`src/rtl/fxyz_sweep_check_if.sv`:
```
`default_nettype none
// ============================================================================
//  Module      : fxyz_sweep_check_if
//  Description : Control, status and function-block signals of the fxyz
//                sweep checker, bundled as one interface. The master side
//                is the checker and the slave side is its environment.
//  Revision    : 1.0 - initial release
// ============================================================================
interface fxyz_sweep_check_if #(
   parameter int N = 3
);
   logic         start;
   logic         abort;
   logic         s1;
   logic         s2;
   logic [N-1:0] vec;
   logic         busy;
   logic         done;
   logic         pass;
   logic         mismatch;
   logic [N:0]   err_count;
   logic [N-1:0] first_err;
   logic         first_err_valid;

   modport master (
      input  start,
      input  abort,
      input  s1,
      input  s2,
      output vec,
      output busy,
      output done,
      output pass,
      output mismatch,
      output err_count,
      output first_err,
      output first_err_valid
   );

   modport slave (
      output start,
      output abort,
      output s1,
      output s2,
      input  vec,
      input  busy,
      input  done,
      input  pass,
      input  mismatch,
      input  err_count,
      input  first_err,
      input  first_err_valid
   );
endinterface
`default_nettype wire

```
`src/rtl/fxyz_sweep_check.sv`:
```
`default_nettype none
// ============================================================================
//  Module      : fxyz_sweep_check
//  Description : Exhaustive-sweep stimulus generator and equivalence checker
//                for the fxyz boolean stage. Walks vec through 0..2^N-1,
//                holding each value SETTLE+1 cycles, samples s1 against s2
//                on the last cycle of each window, and reports pass/fail,
//                the mismatch count and the first failing vector.
//  Revision    : 1.0 - initial release
// ============================================================================
module fxyz_sweep_check #(
   parameter int N      = 3,
   parameter int SETTLE = 1
) (
   input  logic               clk,
   input  logic               reset,
   fxyz_sweep_check_if.master bus
);

   localparam logic [1:0]   c_st_idle  = 2'd0;
   localparam logic [1:0]   c_st_run   = 2'd1;
   localparam logic [1:0]   c_st_done  = 2'd2;

   // Hold counter is 8 bits wide because SETTLE is limited to 0..255.
   localparam logic [7:0]   c_settle   = 8'(SETTLE);
   localparam logic [N-1:0] c_vec_last = {N{1'b1}};
   localparam logic [N-1:0] c_vec_one  = N'(1);
   localparam logic [N:0]   c_err_one  = (N+1)'(1);

   logic [1:0]   r_state;
   logic [1:0]   w_state_next;

   logic [7:0]   r_cnt;
   logic [7:0]   w_cnt_next;
   logic [N-1:0] r_vec;
   logic [N-1:0] w_vec_next;
   logic         r_busy;
   logic         w_busy_next;
   logic         r_done;
   logic         w_done_next;
   logic         r_pass;
   logic         w_pass_next;
   logic         r_mismatch;
   logic         w_mismatch_next;
   logic [N:0]   r_err_count;
   logic [N:0]   w_err_count_next;
   logic [N-1:0] r_first_err;
   logic [N-1:0] w_first_err_next;
   logic         r_first_err_valid;
   logic         w_first_err_valid_next;

   logic         w_window_end;
   logic         w_last_vec;
   logic         w_diff;

   // Last cycle of the current vector's hold window.
   assign w_window_end = (r_cnt == 8'd0);
   assign w_last_vec   = (r_vec == c_vec_last);
   assign w_diff       = bus.s1 ^ bus.s2;

   // State register; reset is asynchronous so a sweep stops without a clock.
   always_ff @(posedge clk or posedge reset) begin
      if (reset) begin
         r_state <= c_st_idle;
      end else begin
         r_state <= w_state_next;
      end
   end

   // Next-state decode: abort beats the final sample, start only from IDLE/DONE.
   always_comb begin
      w_state_next = r_state;
      case (r_state)
         c_st_idle, c_st_done: begin
            if (bus.start) begin
               w_state_next = c_st_run;
            end
         end
         c_st_run: begin
            if (bus.abort) begin
               w_state_next = c_st_idle;
            end else if (w_window_end && w_last_vec) begin
               w_state_next = c_st_done;
            end
         end
         default: begin
            w_state_next = c_st_idle;
         end
      endcase
   end

   // Next values of the registered outputs and the hold counter.
   always_comb begin
      w_cnt_next             = r_cnt;
      w_vec_next             = r_vec;
      w_busy_next            = r_busy;
      w_done_next            = r_done;
      w_pass_next            = r_pass;
      w_mismatch_next        = 1'b0;
      w_err_count_next       = r_err_count;
      w_first_err_next       = r_first_err;
      w_first_err_valid_next = r_first_err_valid;

      case (r_state)
         c_st_idle, c_st_done: begin
            // A new sweep clears every result, including a stale pass flag,
            // so pass reads 0 for the whole of RUN.
            if (bus.start) begin
               w_vec_next             = '0;
               w_cnt_next             = c_settle;
               w_busy_next            = 1'b1;
               w_done_next            = 1'b0;
               w_pass_next            = 1'b0;
               w_err_count_next       = '0;
               w_first_err_next       = '0;
               w_first_err_valid_next = 1'b0;
            end
         end

         c_st_run: begin
            if (bus.abort) begin
               // Partial err_count/first_err are kept for inspection.
               w_busy_next = 1'b0;
               w_vec_next  = '0;
               w_cnt_next  = 8'd0;
            end else if (!w_window_end) begin
               w_cnt_next = r_cnt - 8'd1;
            end else begin
               w_mismatch_next = w_diff;
               if (w_diff) begin
                  // Width N+1 holds 2^N, so this cannot wrap.
                  w_err_count_next = r_err_count + c_err_one;
                  if (!r_first_err_valid) begin
                     w_first_err_next       = r_vec;
                     w_first_err_valid_next = 1'b1;
                  end
               end
               if (w_last_vec) begin
                  // vec stays parked on the last vector.
                  w_busy_next = 1'b0;
                  w_done_next = 1'b1;
                  w_pass_next = !w_diff && (r_err_count == '0);
               end else begin
                  w_vec_next = r_vec + c_vec_one;
                  w_cnt_next = c_settle;
               end
            end
         end

         default: begin
            w_busy_next = 1'b0;
            w_vec_next  = '0;
            w_cnt_next  = 8'd0;
         end
      endcase
   end

   // Output and datapath registers.
   always_ff @(posedge clk or posedge reset) begin
      if (reset) begin
         r_cnt             <= 8'd0;
         r_vec             <= '0;
         r_busy            <= 1'b0;
         r_done            <= 1'b0;
         r_pass            <= 1'b0;
         r_mismatch        <= 1'b0;
         r_err_count       <= '0;
         r_first_err       <= '0;
         r_first_err_valid <= 1'b0;
      end else begin
         r_cnt             <= w_cnt_next;
         r_vec             <= w_vec_next;
         r_busy            <= w_busy_next;
         r_done            <= w_done_next;
         r_pass            <= w_pass_next;
         r_mismatch        <= w_mismatch_next;
         r_err_count       <= w_err_count_next;
         r_first_err       <= w_first_err_next;
         r_first_err_valid <= w_first_err_valid_next;
      end
   end

   assign bus.vec             = r_vec;
   assign bus.busy            = r_busy;
   assign bus.done            = r_done;
   assign bus.pass            = r_pass;
   assign bus.mismatch        = r_mismatch;
   assign bus.err_count       = r_err_count;
   assign bus.first_err       = r_first_err;
   assign bus.first_err_valid = r_first_err_valid;

endmodule
`default_nettype wire

```
`src/flat_wrapper.sv`:
```
// flat-port wrapper written by rule: the top's interface ports become plain ports
module fxyz_sweep_check_flat 
#(
   parameter int N      = 3,
   parameter int SETTLE = 1
)
  (clk, reset, bus_start, bus_abort, bus_s1, bus_s2, bus_vec, bus_busy, bus_done, bus_pass, bus_mismatch, bus_err_count, bus_first_err, bus_first_err_valid);
  fxyz_sweep_check_if #(.N(N)) bus_i ();
  input  logic clk;
  input  logic reset;
  input wire logic [$bits(bus_i.start)-1:0] bus_start;
  input wire logic [$bits(bus_i.abort)-1:0] bus_abort;
  input wire logic [$bits(bus_i.s1)-1:0] bus_s1;
  input wire logic [$bits(bus_i.s2)-1:0] bus_s2;
  output wire logic [$bits(bus_i.vec)-1:0] bus_vec;
  output wire logic [$bits(bus_i.busy)-1:0] bus_busy;
  output wire logic [$bits(bus_i.done)-1:0] bus_done;
  output wire logic [$bits(bus_i.pass)-1:0] bus_pass;
  output wire logic [$bits(bus_i.mismatch)-1:0] bus_mismatch;
  output wire logic [$bits(bus_i.err_count)-1:0] bus_err_count;
  output wire logic [$bits(bus_i.first_err)-1:0] bus_first_err;
  output wire logic [$bits(bus_i.first_err_valid)-1:0] bus_first_err_valid;
  assign bus_i.start = bus_start;
  assign bus_i.abort = bus_abort;
  assign bus_i.s1 = bus_s1;
  assign bus_i.s2 = bus_s2;
  assign bus_vec = bus_i.vec;
  assign bus_busy = bus_i.busy;
  assign bus_done = bus_i.done;
  assign bus_pass = bus_i.pass;
  assign bus_mismatch = bus_i.mismatch;
  assign bus_err_count = bus_i.err_count;
  assign bus_first_err = bus_i.first_err;
  assign bus_first_err_valid = bus_i.first_err_valid;
  fxyz_sweep_check #(.N(N), .SETTLE(SETTLE)) u_core (.clk(clk), .reset(reset), .bus(bus_i));
endmodule
```
`config.mk`:
```
export PLATFORM = ihp-sg13g2
export DESIGN_NAME = fxyz_sweep_check_flat
export DESIGN_NICKNAME = d
export VERILOG_FILES = /design/src/rtl/fxyz_sweep_check_if.sv /design/src/rtl/fxyz_sweep_check.sv /design/src/flat_wrapper.sv
export SDC_FILE = /design/constraint.sdc
export NUM_CORES = 1
export LEC_CHECK = 0
export ABC_AREA = 0
export BUFFER_PORTS_ARGS = -buffer_cell sg13g2_buf_4
export CAP_MARGIN = 20
export CORE_ASPECT_RATIO = 0.8
export CORE_MARGIN = 24
export CORE_UTILIZATION = 25
export CTS_CLUSTER_DIAMETER = 80
export DETAILED_ROUTE_END_ITERATION = 10
export PLACE_DENSITY = 0.43
export SYNTH_ARGS = -nofsm -noshare
export SYNTH_HDL_FRONTEND = slang
export SYNTH_SLANG_ARGS = --single-unit
```
`constraint.sdc`:
```
create_clock -name clk -period 2.85 [get_ports clk]
set_input_delay 0.4275 -clock clk [delete_from_list [all_inputs] [get_ports clk]]
set_output_delay 0.4275 -clock clk [all_outputs]
set_load 0.02 [all_outputs]
```
==> results.yml, run 1 <==
status:
  run_status: "completed"
grt:
  grt.overflow.total: 0
  grt_max_degree: 9
  gr-usage-all-layers_pct: 2.87
  grt_pass1_wl_um: 6490
  first_global_vias: 1046
  grt_antenna_before_repair: 0
run:
  maxCapViolCount: 0
sta:
  hold_ws_ns: 0.299
  slew-limit-headroom_pct: 88.3
  period_minus_slack_ns: 1.36
  fanout_violations: 0
  period_share_pct: 47.7
  worstMarginPinSlew_ns: 0.294
  finalMaxSlewViolations: 0
  rsz0062_at_grt: "false"
  finalHoldViolations: 0
  finalSetupViolCount: 0
  fmax_mhz: 735
  skew_ns: 0.00397
  setup_tns_ns: 0
clocking:
  cts_tree: "done"
  cts_buffers: 5
  clk-insertion-delay-late_ns: 0.19
  path_clk_slew_ns: 0.05
  clock_sinks: 24
  cts.path.max_buffers: 2
  hold_buffers: 0
  cts_root_buffer: "buf_4"
  postCtsSetupBuffers: 0
  htree_num_levels: 2
  cts_resized: 0
setup_path:
  cp_cell_sequence: "nor3_2, nand3_1, o21ai_1, nand2b_1, and2_1"
  crit_arrival_ns: 1.44
  critPathMaxFanout: 6
  reg2reg_depth: 5
  path_depth: 5
  start_kind: "flop"
  cp-end-kind: "flop"
  critPathMaxStageDelay_ns: 0.34
  crit_buf_inv: 0
  required_ns: 2.93
  path_class: "flop to flop"
  crit_slowest_cell: "o21ai_1"
  crit_family: "simple AND/OR/NAND/NOR gates"
yosys:
  synth_area_leader_cell: "dfrbpq_1"
  yosysWarnings: 1
  yosys.area.top_type_share_pct: 53.7
  synth_ff_type: "dfrbpq_1"
  synth_cell_types: 26
  synth.top_cells.by_count: "24 x dfrbpq_1, 21 x o21ai_1, 16 x nand2_1, 13 x inv_1, 10 x nand3_1"
  synth_cells: 135
  ys_ff_latch: 24
  synth_area_leaders: "dfrbpq_1 54%, o21ai_1 8.7%, nand2_1 5.3%"
  synth_seq_area_share_pct: 53.7
  avgSynthCellArea_um2: 16.2
  synth_fp_nets: 141
  synth_most_common_cell: "dfrbpq_1"
  syn_area_um2: 2190
routing:
  drtIter0Drc: 20
  drt-metal2-wl_um: 1960
  postRouteAntennaNets: 0
  totalWireLength_um: 3960
  wl_metal4_um: 32
  highest_layer: "Metal4"
  wl_metal3_um: 1970
  firstDrtPassIters: 4
  vias_per_cell: 6.14
  drc_errors: 0
  wl_per_cell_um: 24.5
  vias: 994
cells_and_area:
  antenna_cells: 0
  nets: 170
  area_growth_pct: 16.6
  drive_gt1_share_pct: 17.9
die:
  pin_count: 21
  die_area_um2: 20100
  die_h_um: 132
  start_util_pct: 26.4
  fp.coreArea_um2: 8310
  die_w_um: 153
  num_tap_cells: 0
  row_count: 21
power:
  p_leak_nw: 370
  ir_worst_vdd_uv: 3100
  p_per_area_nw_per_um2: 342
placed_design:
  dp_hpwl_um: 3170
  gp_congestion: 0.493
  port_buffers: 20
hold_path:
  hold_class: "flop to flop"
  hold_path_depth: 2
==> layer usage <==
metal	track usage, %	vias to the layer above
Metal1	-	536
Metal2	6.31	453
Metal3	5.26	5
Metal4	0	0
Metal5	0	-
==> kinds of logic (layout without fill, tap and decap cells) <==
kind of cell	Yosys count	in the layout	share of synthesized area, %
compound gates	36	36	15.7
mux	1	1	0.829
xor+xnor	1	1	0.663
flops	24	24	53.7
buf+inv	17	44	5.22
simple gates	56	56	23.9
==> power by group <==
part           switching, mW  internal, mW
logic                  0.104        0.0808
clock network         0.0720        0.0648
registers             0.0302         0.519
total                  0.207         0.665
==> layout by cell type (no fill, tap or decap), types with 2 or more instances in the layout <==
cell / synthesis / final
a21o_1: 3 / 3
a21oi_1: 8 / 8
a22oi_1: 4 / 4
and2_1: 4 / 4
and3_1: 2 / 2
buf_1: 2 / 6
buf_4: 2 / 25
dfrbpq_1: 24 / 24
inv_1: 13 / 13
nand2_1: 16 / 16
nand2b_1: 3 / 3
nand3_1: 10 / 10
nor2_1: 5 / 5
nor3_1: 2 / 2
o21ai_1: 21 / 21
or2_1: 4 / 4
or2_2: 2 / 2
or4_1: 2 / 2
==> final cells by class <==
| cell class | instances | area (µm²) |
|---|---|---|
| Multi-Input combinational cell | 94 | 900 |
| Inverter | 13 | 70.8 |
| Sequential cell | 24 | 1180 |
| Fill cell | 559 | 5750 |
| Timing Repair Buffer | 26 | 334 |
| Clock buffer | 5 | 72.6 |
==> state kept, by name (all words and copies together), names as in the netlist <==
signal                      cells
u_core.bus.err_count            4
u_core.bus.first_err_valid      1
u_core.bus.first_err            3
u_core.r_state                  1
u_core.bus.pass                 1
u_core.r_cnt                    8
u_core.bus.vec                  3
u_core.bus.busy                 1
u_core.bus.done                 1
u_core.bus.mismatch             1
==> worst paths after layout <==
path	to	start	slack [ns]
worst max-delay path	u_core.r_cnt[5]	u_core.r_cnt[0]	1.49
worst min-delay path	u_core.bus.first_err[0]	u_core.bus.first_err[0]	0.30
worst max register to register	u_core.r_cnt[5]	u_core.r_cnt[0]	1.49
worst min register to register	u_core.bus.first_err[0]	u_core.bus.first_err[0]	0.30
max in group asynchronous	u_core.bus.first_err[2]	reset	1.83
min in group asynchronous	u_core.bus.err_count[0]	reset	0.48
==> through the flow <==
| step | instances | setup WS (ns) | instance area (µm²) | utilization [%] | power, mW |
|---|---|---|---|---|---|
| finish | 162 | 1.49 | 2550 | 30.7 | 0.872 |
| global route | 162 | 1.30 | 2550 | 30.7 | 0.918 |
| CTS | 162 | 1.51 | 2550 | 30.7 | 0.877 |
| detailed placement | 157 | 1.41 | 2480 | 29.9 | 0.742 |
| global placement | 157 | 1.44 | 2480 | 29.9 | 0.745 |
| floorplan | 135 | 1.56 | 2190 | - | 0.674 |
==> worst min-delay path: stages (launching register included) <==
cell and delay, ns:
dfrbpq_1 0.18, nand2_1 0.04, o21ai_1 0.05
Power figures use the tool's default switching activity.
==> inputs of run 2 (changes only) <==
==> constraint.sdc (replaced) <==
create_clock -name clk -period 1.4 [get_ports clk]
set_input_delay 0.21 -clock clk [delete_from_list [all_inputs] [get_ports clk]]
set_output_delay 0.21 -clock clk [all_outputs]
set_load 0.02 [all_outputs]
==> results.yml, run 2 (synthesis gave the netlist of run 1 again) <==
placed_design:
  place_ws_ns: 0.135
  gp_congestion: 0.496
  placedInstanceArea_um2: 2500
  dp_hpwl_um: 3300
  port_buffers: 20
  dp.cells: 160
sta:
  fanout_violations: 0
  worst_slack_ns: 0.226
  finalHoldViolations: 0
  hold_ws_ns: 0.182
  worstMarginPinSlew_ns: 0.260
  setup_tns_ns: 0
  skew_ns: 0.00613
  finalSetupViolCount: 0
  finalMaxSlewViolations: 0
  slew-limit-headroom_pct: 89.6
  period_minus_slack_ns: 1.17
  period_share_pct: 83.9
  fmax_mhz: 852
  rsz0062_at_grt: "false"
cells_and_area:
  final_cells: 166
  drive_gt1_share_pct: 18.1
  final_area_um2: 2580
  antenna_cells: 0
  nets: 174
  num-fill-cells: 562
  fin_util_pct: 31.1
  area_growth_pct: 18.0
  final_common_cell: "buf_4"
  layout_common_cells: "25 x buf_4, 24 x dfrbpq_1, 21 x o21ai_1"
  largest_reg_flops: 8
  regMostFlops: "u_core.r_cnt"
die:
  die_h_um: 132
  start_util_pct: 26.4
  fp.coreArea_um2: 8310
  pin_count: 21
  row_count: 21
  die_area_um2: 20100
  num_tap_cells: 0
  die_w_um: 153
grt:
  grt.overflow.total: 0
  grt_antenna_before_repair: 0
  first_global_vias: 1078
  gr-usage-all-layers_pct: 2.94
  grt_max_degree: 9
  grt_pass1_wl_um: 6640
setup_path:
  cp-end-kind: "flop"
  required_ns: 1.47
  critPathMaxFanout: 6
  crit_slowest_cell: "and4_1"
  start_kind: "flop"
  critPathMaxStageDelay_ns: 0.27
  r2r-start: "u_core.r_cnt[5]"
  crit_arrival_ns: 1.24
  cp-startpoint: "u_core.r_cnt[5]"
  cp_cell_sequence: "nor4_2, and3_1, and4_1, nand2_1, o21ai_1"
  path_class: "flop to flop"
routing:
  totalWireLength_um: 4160
  wl_per_cell_um: 25.1
  vias_per_cell: 6.06
  vias: 1006
  postRouteAntennaNets: 0
  drt-metal2-wl_um: 2120
  wl_metal4_um: 23
  drc_errors: 0
  firstDrtPassIters: 4
  wl_metal3_um: 2020
  drtIter0Drc: 38
clocking:
  cts_root_buffer: "buf_4"
  clock_sinks: 24
  clk-insertion-delay-late_ns: 0.20
  path_clk_slew_ns: 0.05
  htree_num_levels: 2
  cts_buffers: 5
  hold_buffers: 0
  cts_resized: 0
  cts.path.max_buffers: 2
  postCtsSetupBuffers: 0
  cts_tree: "done"
hold_path:
  hold_start: "bus_start"
  hold_class: "input port to flop"
status:
  run_status: "completed"
power:
  p_leak_nw: 367
  p_per_area_nw_per_um2: 691
  total_power_mw: 1.78
  ir_worst_vdd_uv: 2860
run:
  maxCapViolCount: 0
[run 2: cell types whose count changed in the layout (fill, tap and decap cells not counted)]
cell,before,now
buf_1,6,9
buf_2,0,1
[run 2: layout make-up]
cell class | count | area, µm² | share of cell area [%]
clock buffer | 5 | 72.6 | 2.81
multi-input combinational | 94 | 900 | 34.8
timing repair buffer | 30 | 365 | 14.1
sequential | 24 | 1180 | 45.5
inverter | 13 | 70.8 | 2.74
[run 2: per-layer routing]
layer / vias up / global-route usage, % / part of all wire (%)
Metal1: 545 / - / -
Metal2: 449 / 6.62 / 51
Metal3: 12 / 5.27 / 48
Metal4: 0 / 0 / 0.55
Metal5: - / 0 / 0
[run 2: path summary, 6_finish.rpt]
kind | endpoint | slack [ns] | depth (start not counted)
max | u_core.bus.first_err[1] | 0.23 | 5
min | u_core.bus.done | 0.18 | 2
max reg2reg | u_core.bus.first_err[1] | 0.23 | 5
min reg2reg | u_core.bus.done | 0.29 | 2
max in group asynchronous | u_core.r_cnt[3] | 0.68 | 3
min in group asynchronous | u_core.r_cnt[0] | 0.40 | 2
[run 2: where the power goes]
part / internal (mW) / total [mW] / switching (mW)
registers: 1.06 / 1.12 / 0.0637
logic: 0.170 / 0.381 / 0.211
clock network: 0.132 / 0.282 / 0.150
total: 1.36 / 1.78 / 0.425
[run 2: worst max-delay path: cells and delay by family, from the launching register on]
family,cells,cell delay [ns]
flops,1,0.20
simple gates,4,0.79
compound gates,1,0.04
==> inputs of run 3 (changes only) <==
==> constraint.sdc (replaced) <==
create_clock -name clk -period 1.14 [get_ports clk]
set_input_delay 0.171 -clock clk [delete_from_list [all_inputs] [get_ports clk]]
set_output_delay 0.171 -clock clk [all_outputs]
set_load 0.02 [all_outputs]
==> results.yml, run 3 (synthesis gave the netlist of run 1 again) <==
status:
  run_status: "completed"
die:
  num_tap_cells: 0
  die_h_um: 132
  fp.coreArea_um2: 8310
  pin_count: 21
  start_util_pct: 26.4
  die_w_um: 153
  row_count: 21
  die_area_um2: 20100
sta:
  period_minus_slack_ns: 1.09
  skew_ns: 0.00254
  rsz0062_at_grt: "true"
  worstMarginPinSlew_ns: 0.241
  worst_slack_ns: 0.0472
  finalSetupViolCount: 0
  hold_ws_ns: 0.152
  fmax_mhz: 915
  period_share_pct: 95.9
  finalHoldViolations: 0
  slew-limit-headroom_pct: 90.4
  finalMaxSlewViolations: 0
  fanout_violations: 0
clocking:
  path_clk_slew_ns: 0.04
  hold_buffers: 0
  cts_tree: "done"
  cts_root_buffer: "buf_4"
  clock_sinks: 24
  cts.path.max_buffers: 2
  clk-insertion-delay-late_ns: 0.19
  cts_buffers: 5
  htree_num_levels: 2
setup_path:
  required_ns: 1.22
  start_kind: "flop"
  cp-end-kind: "flop"
  path_class: "flop to flop"
  critPathMaxFanout: 4
  crit_arrival_ns: 1.17
placed_design:
  dp.cells: 174
  place_ws_ns: 0.00452
  port_buffers: 20
  dp_hpwl_um: 3450
  placedInstanceArea_um2: 2610
  gp_congestion: 0.498
routing:
  firstDrtPassIters: 4
  highest_layer: "Metal4"
  totalWireLength_um: 4380
  vias_per_cell: 5.89
  vias: 1060
  drt-metal2-wl_um: 2340
  wl_metal3_um: 2030
  drtIter0Drc: 47
  wl_per_cell_um: 24.3
  drc_errors: 0
  postRouteAntennaNets: 0
  wl_metal4_um: 5
hold_path:
  hold_class: "input port to flop"
cells_and_area:
  drive_gt1_share_pct: 25.6
  nets: 188
  final_common_cell: "buf_4"
  antenna_cells: 0
  regMostFlops: "u_core.r_cnt"
  largest_reg_flops: 8
  multiInputGateArea_um2: 927
  area_growth_pct: 25.3
  final_area_um2: 2740
  layout_common_cells: "26 x buf_4, 23 x dfrbpq_1, 21 x o21ai_1"
  num-fill-cells: 565
  final_cells: 180
  seq_area_um2: 1180
power:
  p_per_area_nw_per_um2: 839
  p_switching_uw: 548
  ir_worst_vdd_uv: 4940
  p_leak_nw: 358
  p_clk_share_pct: 14.7
  combPwrFrac_pct: 25.9
  total_power_mw: 2.30
  p_int_mw: 1.75
  switching_share_pct: 23.8
  seq_power_share_pct: 59.4
grt:
  grt_max_degree: 9
  first_global_vias: 1162
  grt_antenna_before_repair: 0
  grt.overflow.total: 0
  gr-usage-all-layers_pct: 3.10
  grt_pass1_wl_um: 7080
run:
  maxCapViolCount: 0
==> run 3: cell count changes in the layout (fill, tap and decap cells not counted), sizes merged <==
| cell | change |
|---|---|
| buf | +14 |
==> run 3: critical path, stage by stage (launching register included) <==
cell and delay (ns):
dfrbpq_2 0.19, nor4_2 0.16, buf_2 0.11, and3_2 0.16, nand3_1 0.11, a21o_1 0.14, a21o_1 0.11
==> run 3: path summary, 6_finish.rpt <==
path                                      start                       to  slack, ns  cells after the start
worst max-delay path            u_core.r_cnt[4]  u_core.bus.err_count[2]       0.05                      6
min in group asynchronous                 reset          u_core.bus.busy       0.46                      3
worst max register to register  u_core.r_cnt[4]  u_core.bus.err_count[2]       0.05                      6
max in group asynchronous                 reset        u_core.r_state[1]       0.64                      3
worst min-delay path                  bus_start          u_core.bus.done       0.15                      2
worst min register to register  u_core.bus.done          u_core.bus.done       0.30                      2
==> run 3: per-layer routing <==
metal	global-route usage, %	vias up
Metal3	5.53	4
Metal2	7.03	482
Metal1	-	574
Metal4	0	0
Metal5	0	-
==> run 3: per-stage QoR <==
stage | setup TNS (ns) | utilization [%]
2_1_floorplan | 0 | -
3_3_place_gp | 0 | 31.4
3_5_place_dp | 0 | 31.4
4_1_cts | 0 | 32.3
5_1_grt | -0.284 | 33.0
6_report | 0 | 33.0
==> run 3: power groups by stage <==
stage                     clock network, mW  registers [mW]  logic [mW]
final                                 0.338            1.37       0.597
after global routing                  0.386            1.38       0.665
after CTS                             0.355            1.37       0.543
after detailed placement                  0            1.38       0.539
after global placement                    0            1.38       0.539
after floorplan                           0            1.41       0.271
==> run 3: what timing repair did <==
item / 4_1_cts / 5_1_grt
hold endpoints to repair: 0 / 0
setup endpoints to repair: 1 / 19
gates resized for setup: 1 / 15
pin swaps: 0 / 14
setup buffers: 0 / 1
cloned: 0 / 0
==> run 3: final cells by class <==
cell class              instances  area share [%]
repair buffers                 44            18.1
clock buffers                   5            2.65
multi-input cells              94            33.8
flip-flops and latches         24            42.9
inverters                      13            2.58
